==> src/rtl/sr_latch_pkg.sv <==
// Shared types and helpers for the SR latch writer.
`timescale 1ns/1ps
package sr_latch_pkg;

   typedef enum logic [1:0] {
      IDLE   = 2'd0,
      PULSE  = 2'd1,
      SETTLE = 2'd2,
      DONE   = 2'd3
   } state_t;

   // Bits needed to hold the values 0 .. n-1 (never less than one bit).
   function automatic int cnt_width(input int n);
      return (n <= 2) ? 1 : $clog2(n);
   endfunction

   // Legal parameter ranges for the writer.
   function automatic bit params_legal(input int pulse_cycles,
                                       input int timeout_cycles,
                                       input int sync_stages);
      return (pulse_cycles >= 1) && (timeout_cycles >= 1) && (sync_stages >= 2);
   endfunction

endpackage

==> src/rtl/sr_latch_writer_sync.sv <==
// Multi-flop synchronizer for a single asynchronous bit.
`timescale 1ns/1ps
module bit_synchronizer #(
   parameter int STAGES = 2
) (
   input  logic clk,
   input  logic rst_n,
   input  logic d,
   output logic q
);

   logic [STAGES-1:0] sync_r;

   // Shift the asynchronous input through the flop chain.
   always_ff @(posedge clk or negedge rst_n) begin
      if (!rst_n) begin
         sync_r <= '0;
      end else begin
         sync_r <= {sync_r[STAGES-2:0], d};
      end
   end

   assign q = sync_r[STAGES-1];

endmodule

==> src/rtl/sr_latch_writer.sv <==
// Clocked set/reset pulse driver for an external NOR latch with readback.
`timescale 1ns/1ps
module sr_latch_writer #(
   parameter int PULSE_CYCLES   = 2,
   parameter int TIMEOUT_CYCLES = 8,
   parameter int SYNC_STAGES    = 2
) (
   input  logic clk,
   input  logic rst_n,
   input  logic req_valid,
   input  logic req_value,
   output logic req_ready,
   output logic latch_set,
   output logic latch_reset,
   input  logic latch_q,
   input  logic latch_qn,
   output logic done_valid,
   output logic done_error,
   output logic err_forbidden
);
   import sr_latch_pkg::*;

   localparam int PW = cnt_width(PULSE_CYCLES);
   localparam int TW = cnt_width(TIMEOUT_CYCLES);
   localparam int SW = cnt_width(SYNC_STAGES + 1);

   localparam logic [PW-1:0] PULSE_LOAD   = PW'(PULSE_CYCLES - 1);
   localparam logic [TW-1:0] TIMEOUT_LOAD = TW'(TIMEOUT_CYCLES - 1);
   localparam logic [SW-1:0] PRIME_DONE   = SW'(SYNC_STAGES);

   if (!params_legal(PULSE_CYCLES, TIMEOUT_CYCLES, SYNC_STAGES)) begin : g_bad_params
      $error("sr_latch_writer: illegal PULSE_CYCLES/TIMEOUT_CYCLES/SYNC_STAGES");
   end

   state_t          state;
   logic            val_r;
   logic [PW-1:0]   pulse_cnt;
   logic [TW-1:0]   timer;
   logic [SW-1:0]   prime_cnt;
   logic            q_s;
   logic            qn_s;
   logic            primed;
   logic            match;

   bit_synchronizer #(.STAGES(SYNC_STAGES)) u_sync_q (
      .clk   (clk),
      .rst_n (rst_n),
      .d     (latch_q),
      .q     (q_s)
   );

   bit_synchronizer #(.STAGES(SYNC_STAGES)) u_sync_qn (
      .clk   (clk),
      .rst_n (rst_n),
      .d     (latch_qn),
      .q     (qn_s)
   );

   // Both synchronizer chains reset to 0, which reads as Q==Qn until real
   // samples have propagated; the forbidden-state check waits for that.
   assign primed    = (prime_cnt == PRIME_DONE);
   assign match     = (q_s == val_r) && (qn_s == ~val_r);
   assign req_ready = (state == IDLE);

   // Write sequencer: accept, pulse, wait for readback, strobe completion.
   always_ff @(posedge clk or negedge rst_n) begin
      if (!rst_n) begin
         state         <= IDLE;
         val_r         <= 1'b0;
         pulse_cnt     <= '0;
         timer         <= '0;
         prime_cnt     <= '0;
         latch_set     <= 1'b0;
         latch_reset   <= 1'b0;
         done_valid    <= 1'b0;
         done_error    <= 1'b0;
         err_forbidden <= 1'b0;
      end else begin
         done_valid <= 1'b0;
         done_error <= 1'b0;
         if (!primed) begin
            prime_cnt <= prime_cnt + SW'(1);
         end
         case (state)
            IDLE: begin
               if (req_valid) begin
                  val_r         <= req_value;
                  pulse_cnt     <= PULSE_LOAD;
                  latch_set     <= req_value;
                  latch_reset   <= ~req_value;
                  err_forbidden <= 1'b0;
                  state         <= PULSE;
               end else if (primed && (q_s == qn_s)) begin
                  err_forbidden <= 1'b1;
               end
            end
            PULSE: begin
               if (pulse_cnt == '0) begin
                  latch_set   <= 1'b0;
                  latch_reset <= 1'b0;
                  timer       <= TIMEOUT_LOAD;
                  state       <= SETTLE;
               end else begin
                  pulse_cnt <= pulse_cnt - PW'(1);
               end
            end
            SETTLE: begin
               if (match) begin
                  done_valid <= 1'b1;
                  state      <= DONE;
               end else if (timer == '0) begin
                  done_valid <= 1'b1;
                  done_error <= 1'b1;
                  state      <= DONE;
               end else begin
                  timer <= timer - TW'(1);
               end
            end
            DONE: begin
               state <= IDLE;
            end
            default: begin
               latch_set   <= 1'b0;
               latch_reset <= 1'b0;
               state       <= IDLE;
            end
         endcase
      end
   end

endmodule

==> config.mk <==
export PLATFORM = ihp-sg13g2
export DESIGN_NAME = sr_latch_writer
export DESIGN_NICKNAME = d
export VERILOG_FILES = /design/src/rtl/sr_latch_pkg.sv /design/src/rtl/sr_latch_writer_sync.sv /design/src/rtl/sr_latch_writer.sv
export SDC_FILE = /design/constraint.sdc
export NUM_CORES = 1
export LEC_CHECK = 0
export BUFFER_PORTS_ARGS = -buffer_cell sg13g2_buf_1
export CORE_UTILIZATION = 30
export DETAILED_ROUTE_END_ITERATION = 8
export PLACE_DENSITY = 0.54
export SLEW_MARGIN = 5
export SYNTH_ARGS = -nofsm -noshare
export SYNTH_HDL_FRONTEND = slang
export SYNTH_HIERARCHICAL = 1
export SYNTH_SLANG_ARGS = --single-unit
==> constraint.sdc <==
create_clock -name clk -period 0.94 [get_ports clk]
set_input_delay 0.188 -clock clk [delete_from_list [all_inputs] [get_ports clk]]
set_output_delay 0.188 -clock clk [all_outputs]
set_load 0.02 [all_outputs]
==> ihp-sg13g2_excerpts/config.mk <==
# Excerpt of ihp-sg13g2/config.mk
# A value set with ?= is a default, which the design's own settings replace.
export DONT_USE_CELLS += \
sg13g2_lgcp_1 \
sg13g2_sighold \
sg13g2_slgcp_1 \
sg13g2_dfrbp_2
export MIN_ROUTING_LAYER    ?= Metal2
export MAX_ROUTING_LAYER    ?= Metal5
==> ihp-sg13g2_excerpts/tech.lef <==
# Excerpt of ihp-sg13g2/lef/sg13g2_tech.lef
LAYER Metal2
  TYPE ROUTING ;
  DIRECTION VERTICAL ;
  PITCH 0.48 ;
  WIDTH 0.20 ;
END Metal2
LAYER Metal3
  TYPE ROUTING ;
  DIRECTION HORIZONTAL ;
  PITCH 0.42 ;
  WIDTH 0.20 ;
END Metal3
LAYER Metal4
  TYPE ROUTING ;
  DIRECTION VERTICAL ;
  PITCH 0.48 ;
  WIDTH 0.20 ;
END Metal4
LAYER Metal5
  TYPE ROUTING ;
  DIRECTION HORIZONTAL ;
  PITCH 0.42 ;
  WIDTH 0.20 ;
END Metal5
# Excerpt of ihp-sg13g2/lef/sg13g2_stdcell.lef
SITE CoreSite
  CLASS CORE ;
  SIZE 0.48 BY 3.78 ;
END CoreSite
==> ihp-sg13g2_excerpts/setRC.tcl <==
# Excerpt of ihp-sg13g2/setRC.tcl
# kohm/um and pF/um, for estimates until the routed wires are extracted.
set_layer_rc -layer Metal2 -resistance 2.53519E-03 -capacitance 1.69121E-04
set_layer_rc -layer Metal3 -resistance 1.54329E-03 -capacitance 1.82832E-04
set_layer_rc -layer Metal4 -resistance 6.31424E-04 -capacitance 1.66454E-04
set_layer_rc -layer Metal5 -resistance 6.84051E-04 -capacitance 8.57431E-05
set_wire_rc -signal -resistance 2.07259E-03 -capacitance 1.73072E-04
set_wire_rc -clock -resistance 2.48603E-03 -capacitance 1.44812E-04
==> ihp-sg13g2_excerpts/cells.lib <==
/* Excerpt of the cell library that the flow read, with its values unchanged. Cells: for some kinds
   of gate, the type with the most instances after synthesis of the first run. Some cells of the
   worst setup path after layout of the first run are included. Some of that path's arcs have their
   delay table, in full. Everything else is left out. */
/* ihp-sg13g2/lib/sg13g2_stdcell_typ_1p20V_25C.lib */
library (sg13g2_stdcell_typ_1p20V_25C) {
  delay_model : table_lookup;
  capacitive_load_unit (1,pf);
  leakage_power_unit : "1pW";
  time_unit : "1ns";
  voltage_unit : "1V";
  nom_temperature : 25;
  nom_voltage : 1.2;
  operating_conditions (sg13g2_stdcell_typ_1p20V_25C) {
    process : 1;
    temperature : 25;
    voltage : 1.2;
  }
  lu_table_template (TIMING_DELAY_7x7ds1) {
    variable_1 : input_net_transition;
    variable_2 : total_output_net_capacitance;
  }
  cell (sg13g2_buf_1) {
    area : 7.2576;
    pin (X) {
      direction : "output";
      function : "A";
      timing () {
        related_pin : "A";
        timing_sense : positive_unate;
        timing_type : combinational;
        cell_rise (TIMING_DELAY_7x7ds1) {
          index_1 ("0.0186, 0.0966, 0.174, 0.3294, 0.6408, 1.263, 2.5074");
          index_2 ("0.001, 0.0234, 0.039, 0.0648, 0.108, 0.18, 0.3");
          values ( \
            "0.0497009, 0.115315, 0.158891, 0.230819, 0.350969, 0.551218, 0.884669", \
            "0.0829743, 0.149228, 0.192875, 0.26469, 0.385024, 0.585176, 0.91895", \
            "0.103788, 0.170779, 0.214343, 0.286279, 0.406452, 0.606907, 0.940268", \
            "0.132908, 0.202704, 0.246186, 0.317797, 0.437829, 0.63809, 0.971759", \
            "0.172056, 0.249008, 0.292117, 0.363637, 0.483223, 0.683356, 1.01661", \
            "0.224761, 0.315172, 0.358203, 0.429152, 0.5489, 0.747993, 1.08054", \
            "0.295565, 0.406667, 0.45348, 0.525325, 0.64542, 0.845755, 1.1786" \
          );
        }
      }
    }
    pin (A) {
      direction : "input";
      capacitance : 0.00226339;
    }
  }
  cell (sg13g2_dfrbpq_1) {
    area : 48.9888;
    cell_leakage_power : 510.516;
    pin (Q) {
      direction : "output";
      function : "IQ";
      timing () {
        related_pin : "CLK";
        timing_sense : non_unate;
        timing_type : rising_edge;
        cell_fall (TIMING_DELAY_7x7ds1) {
          index_1 ("0.0186, 0.0966, 0.174, 0.3294, 0.6408, 1.263, 2.5074");
          index_2 ("0.001, 0.0234, 0.039, 0.0648, 0.108, 0.18, 0.3");
          values ( \
            "0.154285, 0.209118, 0.243731, 0.300859, 0.396453, 0.555453, 0.820278", \
            "0.191894, 0.246853, 0.281603, 0.338701, 0.434144, 0.593605, 0.857955", \
            "0.217177, 0.272107, 0.306819, 0.363899, 0.459339, 0.618299, 0.883161", \
            "0.253708, 0.308658, 0.343414, 0.400468, 0.495945, 0.654813, 0.919667", \
            "0.304544, 0.359502, 0.394272, 0.451322, 0.546755, 0.705678, 0.97054", \
            "0.373717, 0.428682, 0.463415, 0.520528, 0.615938, 0.774976, 1.03977", \
            "0.460282, 0.51517, 0.549932, 0.607023, 0.702482, 0.861511, 1.12629" \
          );
        }
      }
    }
    pin (CLK) {
      direction : "input";
      capacitance : 0.00276968;
    }
    pin (D) {
      direction : "input";
      capacitance : 0.00141962;
    }
    pin (RESET_B) {
      direction : "input";
      capacitance : 0.00508666;
    }
    ff (IQ,IQN) {
      clear : "RESET_B'";
      clocked_on : "CLK";
      next_state : "D";
    }
  }
  cell (sg13g2_inv_1) {
    area : 5.4432;
    cell_leakage_power : 63.0032;
    pin (Y) {
      direction : "output";
      function : "!(A)";
    }
    pin (A) {
      direction : "input";
      capacitance : 0.00286745;
    }
  }
  cell (sg13g2_nand2_1) {
    area : 7.2576;
    cell_leakage_power : 81.2456;
    pin (Y) {
      direction : "output";
      function : "!(A*B)";
    }
    pin (A) {
      direction : "input";
      capacitance : 0.00288593;
    }
    pin (B) {
      direction : "input";
      capacitance : 0.00297812;
    }
  }
  cell (sg13g2_nor2_1) {
    area : 7.2576;
    cell_leakage_power : 82.9235;
    pin (Y) {
      direction : "output";
      function : "!(A+B)";
    }
    pin (A) {
      direction : "input";
      capacitance : 0.00304068;
    }
    pin (B) {
      direction : "input";
      capacitance : 0.00291906;
    }
  }
  cell (sg13g2_o21ai_1) {
    area : 9.072;
    cell_leakage_power : 126.64;
    pin (Y) {
      direction : "output";
      function : "!((A1+A2)*B1)";
    }
    pin (A1) {
      direction : "input";
      capacitance : 0.00337155;
    }
    pin (A2) {
      direction : "input";
      capacitance : 0.0033406;
    }
    pin (B1) {
      direction : "input";
      capacitance : 0.00320963;
    }
  }
}
### Cells and area after synthesis of the first run, for the excerpt's cell types

Cells by type:

| cell type | count | area of all instances (sq um) |
|---|---|---|
| dfrbpq_1 | 18 | 881.8 |
| inv_1 | 8 | 43.5 |
| nor2_1 | 7 | 50.8 |
| o21ai_1 | 4 | 36.3 |
| nand2_1 | 3 | 21.8 |
| other types (14) | 25 | 279.3 |
| total | 65 | 1313.6 |

### Cell delays on the worst setup path of the routed design of the first run

Extracted parasitics: loads include the wires, and delays are computed at the effective capacitance, not at the whole load.

| start of the path | value |
|---|---|
| kind | register -> output |
| launch clock arrival | 0.1882 ns |

Arc by arc:

| cell type | timing arc | edges | input wire delay (ns) | input transition (ns) | fanout | load (pF) | arc delay (ns) |
|---|---|---|---|---|---|---|---|
| dfrbpq_1 | CLK to Q | rise to fall | 0.0000 | 0.0571 | 4 | 0.0195 | 0.2179 |
| nor2_1 | A to Y | fall to rise | 0.0003 | 0.0675 | 3 | 0.0121 | 0.1239 |
| buf_1 | A to X | rise to rise | 0.0001 | 0.1180 | 1 | 0.0217 | 0.1501 |

| end of the path | value |
|---|---|
| arrival | 0.6808 ns |
| data required time | 0.7520 ns |
| slack | 0.0712 ns |

==> flow_summary.toml, run 1 <==
[status]
status = "completed"

[routing]
post_drt_wl_per_cell_um = 21.4
drc = 0
dr.pass1.iters = 4
via_per_inst = 5.60
drt_wl_total_mm = 1.84
num_vias = 482
postRouteAntennaNets = 0
drt-initial-drc-count = 37

[floorplanning]
dieWidth_um = 101
start_util = 0.311
coreArea_sq_um = 4230
die_h_um = 101
die_area_sq_um = 10200
io_pins = 12
row_count = 17
n_tap_cell = 0

[final_layout]
diodes = 0
regArea_sq_um = 882
nets = 92
final_cells = 86
multi_input_comb_area_sq_um = 388
fin_util = 0.350
layout-drive-gt1-share = 0.105
mostFrequentLayoutCell = "dfrbpq_1"
areaGrowthSynthToFinish_pct = 12.4
fillers = 277
final_cell_mix = "dfrbpq_1, buf_1, inv_1"

[grt]
overflow = 0
gr-max-usage-layer = "Metal2"
grt_use_total = 0.0292
grt_use_metal2 = 0.0671
grt_max_degree = 8
grt_pass1_vias = 519
grt_use_metal3 = 0.0515
grt_first_pass_wirelength_mm = 3.05
use_metal4 = 0
antenna_found_initial = 0

[synthesis]
synth_seq_cells = 18
synth_area_per_cell_sq_um = 20.2
syn_inst = 65
synth_warnings = 5
ys_types = 19
synth_seq_area_share = 0.671
syn_nets = 71
netlist_area_sq_um = 1310

[worst_setup_path]
reg2reg_depth = 5
ff2ff_setup_slack_ns = 0.09
crit_arrival_ns = 0.68
crit_path_start_kind = "flip-flop"
end_kind = "primary output"
worstPathMaxFanout = 4
crit_required_ns = 0.75
r2r_start = "state[0]"
r2r_end = "timer[1]"
critPathKind = "flip-flop to primary output"

[clock_network]
h-tree-depth = 2
cts_tree = "done"
clk_pin_slew_ns = 0.06
clk-insertion-delay-late_ns = 0.19
clock_tree.buffer_depth = 2
numCtsBuffers = 5
clock-sinks = 18
cts_root_buf = "buf_2"
post_cts_resized = 0

[sta]
slew_headroom = 0.924
drv_fanout = 0
drv_slew = 0
fin_tns_setup_ns = 0
finalCriticalPeriod_ns = 0.869
setup_viol = 0
finalCritPeriodShare = 0.924
worst_pin_slew_ns = 0.191
hold_viol_final = 0
skew_ns = 0.00455
fmax_mhz = 1150
grt_setup_unrepaired = "no"

[min_path]
hp-start = "latch_qn"
holdPathEnd = "u_sync_qn/sync_r[0]"
hold_depth = 1
hold_path.class = "input port to flip-flop"

[power_and_ir_drop]
vdd_ir_drop_max_mv = 6.64
powerDensity_nw_per_um2 = 1430
total_power_mw = 2.12
leakagePower_nw = 176

[run]
maxCapViolations = 0

[place]
place.gp.congestion = 0.479
place_hpwl_mm = 1.36
place.port_buffers = 11
dpl.cell_count = 78
==> cell families after synthesis <==
group / count (synthesis) / synth area share
and+or+nand+nor: 24 / 0.160
buffers and inverters: 8 / 0.0332
muxes: 1 / 0.0138
AOI/OAI and AO/OA: 12 / 0.0994
DFF: 18 / 0.671
xor gates and xnor gates: 2 / 0.0221
==> where the power goes <==
group	switching [mW]	internal, mW	total [mW]
registers	0.102	1.30	1.40
logic	0.246	0.193	0.439
clock network	0.166	0.112	0.278
==> per-stage QoR <==
stage	area [sq um]	hold slack [ns]	worst slack, ns
3_5_place_dp	1410	0.188	0.0518
4_1_cts	1470	0.0689	0.0457
5_1_grt	1480	0.0547	0.00280
3_3_place_gp	1410	0.184	0.0870
2_1_floorplan	1310	0.184	0.120
6_report	1480	0.0770	0.0712
==> registers in the layout, summed over array words and instances, names as in the netlist <==
name	count
val_r	1
u_sync_qn/sync_r	2
pulse_cnt	1
done_valid	1
u_sync_q/sync_r	2
prime_cnt	2
timer	3
done_error	1
state	2
latch_reset	1
latch_set	1
err_forbidden	1
==> worst max path at each step <==
stage                  startpoint           to  slack, ns  cells after the start
6_report                 state[1]    req_ready       0.07                      2
5_1_grt                  state[1]    req_ready      0.003                      2
4_1_cts                  state[0]     timer[1]       0.05                      4
3_5_place_dp             state[0]     timer[1]       0.05                      4
3_3_place_gp   u_sync_q/sync_r[1]     timer[1]       0.09                      4
2_1_floorplan            state[1]  latch_reset       0.12                      4
==> per-layer routing <==
| layer | routed length [um] | vias to the layer above |
|---|---|---|
| Metal5 | 0 | - |
| Metal1 | - | 272 |
| Metal4 | 3 | 0 |
| Metal3 | 915 | 2 |
| Metal2 | 921 | 208 |
==> worst max-delay path: stages (launching register included) <==
cell and delay [ns]:
dfrbpq_1 0.22, nor2_1 0.12, buf_1 0.15
==> what timing repair did <==
item,CTS,global route
hold buffers,0,0
setup endpoints to repair,0,4
setup buffers,0,1
==> cell type report <==
class / count / share of cell area
clock buffer: 5 / 0.0307
clock inverter: 2 / 0.00737
inverter: 8 / 0.0295
multi-input combinational: 39 / 0.263
sequential: 18 / 0.597
timing repair buffer: 14 / 0.0725
==> synthesized netlist by cell type, drive strengths merged <==
cell	n	area share
o21ai	4	0.028
mux2	1	0.014
a21o	2	0.019
and4	1	0.011
nand3	2	0.014
xor2	1	0.011
and2	1	0.0069
nand2	3	0.017
nand2b	3	0.025
dfrbpq	18	0.67
xnor2	1	0.011
nor3	3	0.021
nor2	7	0.039
inv	8	0.033
a221oi	2	0.022
nor2b	4	0.028
a22oi	2	0.017
a21oi	2	0.014
Note: power is estimated with default switching activity, not from simulation.
==> run 2: changes to the inputs <==
--- a/config.mk
+++ b/config.mk
@@ -6,6 +6,7 @@
 export NUM_CORES = 1
 export LEC_CHECK = 0
 export BUFFER_PORTS_ARGS = -buffer_cell sg13g2_buf_1
+export CORE_MARGIN = 20
 export CORE_UTILIZATION = 30
 export DETAILED_ROUTE_END_ITERATION = 8
 export PLACE_DENSITY = 0.54
==> run 2 against run 1 <==
Compared with the run above:
- power decreased by 0.25%
- global-route usage decreased by 0.30 points
- register-to-register slack hardly changed
- cell count stayed put
- combinational power barely moved
- worst hold slack worse by 0.0013 ns
- via count decreased by 0.41%
- clock power barely moved
- sequential share of layout area down 0.51 points
- wire length is 1.6% lower
- flip-flop and latch count stayed put
- largest cell class unchanged
- largest power group unchanged
==> flow_summary.toml, run 2 (synthesis results as in run 1) <==
[clock_network]
postCtsSetupRepairBufs = 0
clk-insertion-delay-late_ns = 0.19
clock_tree.buffer_depth = 2
post_cts_resized = 0
cts_root_buf = "buf_2"
numCtsBuffers = 5
cts_tree = "done"
cts_hold_buf = 0
clock-sinks = 18
h-tree-depth = 2
clk_pin_slew_ns = 0.06

[place]
place.gp.congestion = 0.478
place_hpwl_mm = 1.40
dpl.cell_count = 78
place.port_buffers = 11

[final_layout]
mostFrequentLayoutCell = "dfrbpq_1"
nets = 92
fillers = 248
diodes = 0
final_cells = 86
fin_util = 0.375
final_cell_mix = "dfrbpq_1, buf_1, inv_1"
largest_register_ffs = 3
areaGrowthSynthToFinish_pct = 13.4
layout-drive-gt1-share = 0.0930
multi_input_comb_area_sq_um = 388
top_register = "timer"
regArea_sq_um = 882

[sta]
hold_slack_ns = 0.0758
fin_tns_setup_ns = 0
hold_viol_final = 0
drv_slew = 0
finalCritPeriodShare = 0.920
grt_setup_unrepaired = "no"
worst_pin_slew_ns = 0.240
drv_fanout = 0
finalCriticalPeriod_ns = 0.865
fmax_mhz = 1160
skew_ns = 0.00613
slew_headroom = 0.904
setup_viol = 0

[routing]
drt_wl_total_mm = 1.81
dr.pass1.iters = 2
drt-initial-drc-count = 23
drc = 0
num_vias = 480
via_per_inst = 5.58
post_drt_wl_per_cell_um = 21.1
postRouteAntennaNets = 0

[min_path]
hold_path.class = "input port to flip-flop"
hp-start = "latch_qn"

[worst_setup_path]
critPathSlowestCell = "dfrbpq_1"
crit_chain = "nor2_1 -> buf_1"
end_kind = "primary output"
ff2ff_setup_slack_ns = 0.08
critPathKind = "flip-flop to primary output"
crit_arrival_ns = 0.68
critPathLaunch = "state[1]"
max_stage_delay_ns = 0.21
crit_required_ns = 0.75
crit_path_start_kind = "flip-flop"
worstPathMaxFanout = 4
r2r_start = "state[0]"

[floorplanning]
coreArea_sq_um = 3980
io_pins = 12
dieWidth_um = 106
die_h_um = 106
start_util = 0.330
n_tap_cell = 0
row_count = 16
die_area_sq_um = 11300

[power_and_ir_drop]
powerDensity_nw_per_um2 = 1420
leakagePower_nw = 162
total_power_mw = 2.11
netSwitchingFraction = 0.240
pwr-share-seq = 0.661
vdd_ir_drop_max_mv = 13.1
p_sw_mw = 0.508
comb_power_share = 0.207
internal-power_mw = 1.60
clock_power_share = 0.132

[grt]
antenna_found_initial = 0
grt_pass1_vias = 499
grt_max_degree = 9
grt_first_pass_wirelength_mm = 2.97
overflow = 0
grt_use_total = 0.0261

[run]
maxCapViolations = 0

[status]
status = "completed"
-- run 2: cell types whose count changed in the layout (fill, tap and decap cells not counted) --
cell,change
buf_2,-2
buf_8,+1
buf_1,+1
-- run 2: worst paths after layout --
check                                           end  cells after the start
worst max-delay path                      req_ready                      2
worst min-delay path            u_sync_qn/sync_r[0]                      1
worst max register to register           done_error                      4
worst min register to register  u_sync_qn/sync_r[1]                      0
max in group asynchronous        u_sync_q/sync_r[1]                      2
min in group asynchronous       u_sync_qn/sync_r[0]                      1
-- run 2: cell type report --
| type | count | share of cell area |
|---|---|---|
| multi-input combinational | 39 | 0.261 |
| inverter | 8 | 0.0292 |
| clock inverter | 2 | 0.00731 |
| sequential | 18 | 0.592 |
| clock buffer | 5 | 0.0305 |
| timing repair buffer | 14 | 0.0804 |
-- run 2: stage by stage --
step                      cell area [sq um]  setup WS (ns)
final                                  1490         0.0749
after global routing                   1490        0.00228
after CTS                              1480         0.0418
after detailed placement               1430         0.0571
after global placement                 1430         0.0782
after floorplan                        1310          0.120
-- run 2: layer usage --
metal	track usage	vias up	wire length (um)	part of all wire
Metal4	0	0	0	0
Metal1	-	272	-	-
Metal3	0.0441	0	808	0.45
Metal5	0	-	0	0
Metal2	0.0627	208	1000	0.55
-- run 2: worst max-delay path: cells and delay by family, from the launching register on --
kind,cells,cell delay (ns)
buffers and inverters,1,0.15
flip-flops,1,0.21
AND/OR/NAND/NOR,1,0.12
-- run 2: power by group through the flow --
stage | registers (mW) | clock network, mW | logic (mW)
2_1_floorplan | 1.43 | 0 | 0.280
3_3_place_gp | 1.41 | 0 | 0.440
3_5_place_dp | 1.41 | 0 | 0.442
4_1_cts | 1.40 | 0.291 | 0.443
5_1_grt | 1.42 | 0.323 | 0.497
6_report | 1.40 | 0.279 | 0.437
==> run 3: changes to the inputs <==
==> constraint.sdc (replaced) <==
create_clock -name clk -period 0.94 [get_ports clk]
set_input_delay 0.235 -clock clk [delete_from_list [all_inputs] [get_ports clk]]
set_output_delay 0.235 -clock clk [all_outputs]
set_load 0.02 [all_outputs]
==> run 3 against run 2 <==
Compared with the run above:
- clock power is essentially flat
- first-iteration DRC count rose by 4.3%
- cell count unchanged
- register-to-register slack about the same
- flip-flop and latch count is the same
==> flow_summary.toml, run 3 (synthesis results as in run 1) <==
[status]
status = "completed"

[sta]
fin_tns_setup_ns = 0
grt_setup_unrepaired = "no"
drv_slew = 0
hold_viol_final = 0
setup_viol = 0
fmax_mhz = 1140
drv_fanout = 0
finalCriticalPeriod_ns = 0.874
slew_headroom = 0.904
skew_ns = 0.00672
finalCritPeriodShare = 0.930
worst_pin_slew_ns = 0.240

[clock_network]
numCtsBuffers = 5
clock-sinks = 18
clk_pin_slew_ns = 0.06
h-tree-depth = 2
cts_root_buf = "buf_2"
clock_tree.buffer_depth = 2
clk-insertion-delay-late_ns = 0.19
cts_tree = "done"

[grt]
antenna_found_initial = 0
grt_first_pass_wirelength_mm = 2.99
grt_use_metal2 = 0.0627
grt_max_degree = 9
grt_use_metal3 = 0.0444
gr-max-usage-layer = "Metal2"
grt_use_total = 0.0262
overflow = 0
use_metal4 = 0
grt_pass1_vias = 502

[floorplanning]
row_count = 16
die_area_sq_um = 11300
io_pins = 12
dieWidth_um = 106
coreArea_sq_um = 3980
start_util = 0.330
die_h_um = 106
n_tap_cell = 0

[run]
maxCapViolations = 0

[place]
place.gp.congestion = 0.478
place_hpwl_mm = 1.40
dpl.cell_count = 78
place.port_buffers = 11
dpl_cell_area_sq_um = 1430

[routing]
dr.pass1.iters = 2
drt_wl_total_mm = 1.82
post_drt_wl_per_cell_um = 21.1
num_vias = 478
drt-initial-drc-count = 24
via_per_inst = 5.56
drc = 0
postRouteAntennaNets = 0

[worst_setup_path]
worstPathMaxFanout = 5
critPathKind = "flip-flop to flip-flop"
r2r_start = "state[0]"
crit_path_start_kind = "flip-flop"
crit_required_ns = 1.02
critPathLaunch = "state[0]"
reg2reg_depth = 4
end_kind = "flip-flop"
crit_arrival_ns = 0.95

[min_path]
hold_path.class = "input port to flip-flop"
hold_depth = 1
hp-start = "latch_qn"

[final_layout]
areaGrowthSynthToFinish_pct = 13.8
top_register = "timer"
fin_util = 0.376
largest_register_ffs = 3
diodes = 0
mostFrequentLayoutCell = "dfrbpq_1"
final_cells = 86
final_cell_mix = "dfrbpq_1, buf_1, inv_1"
nets = 92
layout-drive-gt1-share = 0.116
fin_area_sq_um = 1500

[power_and_ir_drop]
powerDensity_nw_per_um2 = 1420
leakagePower_nw = 162
total_power_mw = 2.12
vdd_ir_drop_max_mv = 13.1
## run 3: cell count changes in the layout (fill, tap and decap cells not counted)
| cell | previous run | this run |
|---|---|---|
| nor2_2 | 0 | 1 |
| buf_2 | 6 | 7 |
| buf_1 | 12 | 11 |
| nor2_1 | 7 | 6 |
## run 3: worst max-delay path: stages (launching register included)
cell and delay (ns):
dfrbpq_1 0.21, nand2b_2 0.14, a221oi_1 0.18, buf_1 0.14
and2_1 0.09
## run 3: metal layers
metal   part of all wire  wire, um
Metal2              0.55      1010
Metal3              0.44       807
Metal4                 0         0
Metal5                 0         0
## run 3: worst paths after layout
kind	slack, ns	endpoint
max in group asynchronous	0.41	u_sync_q/sync_r[1]
min reg2reg	0.20	u_sync_qn/sync_r[1]
max reg2reg	0.07	done_error
min	0.12	u_sync_qn/sync_r[0]
max	0.07	done_error
min in group asynchronous	0.36	u_sync_qn/sync_r[0]
## run 3: power by group
| part | switching (mW) | total [mW] | internal [mW] |
|---|---|---|---|
| sequential | 0.101 | 1.40 | 1.30 |
| clock | 0.167 | 0.279 | 0.112 |
| combinational | 0.244 | 0.445 | 0.201 |
| total | 0.512 | 2.12 | 1.61 |
## run 3: stage by stage
| stage | setup WS [ns] | hold WS [ns] |
|---|---|---|
| 2_1_floorplan | 0.120 | 0.184 |
| 3_3_place_gp | 0.0782 | 0.184 |
| 3_5_place_dp | 0.0571 | 0.184 |
| 4_1_cts | 0.0103 | 0.117 |
| 5_1_grt | 0.0219 | 0.109 |
| 6_report | 0.0661 | 0.123 |
## run 3: layout make-up
class / count / area [sq um]
clock inverter: 2 / 10.9
sequential: 18 / 882
fill: 246 / 2480
clock buffer: 5 / 45.4
inverter: 8 / 43.5
timing repair buffer: 14 / 122
multi-input combinational: 39 / 392
## run 3: what timing repair did
action | in CTS | in global routing
gates cloned | 0 | 0
setup endpoints to repair | 1 | 2
setup buffers | 0 | 1
hold buffers | 0 | 0
gates resized for setup | 1 | 1
hold endpoints to repair | 0 | 0
pin swaps | 0 | 0
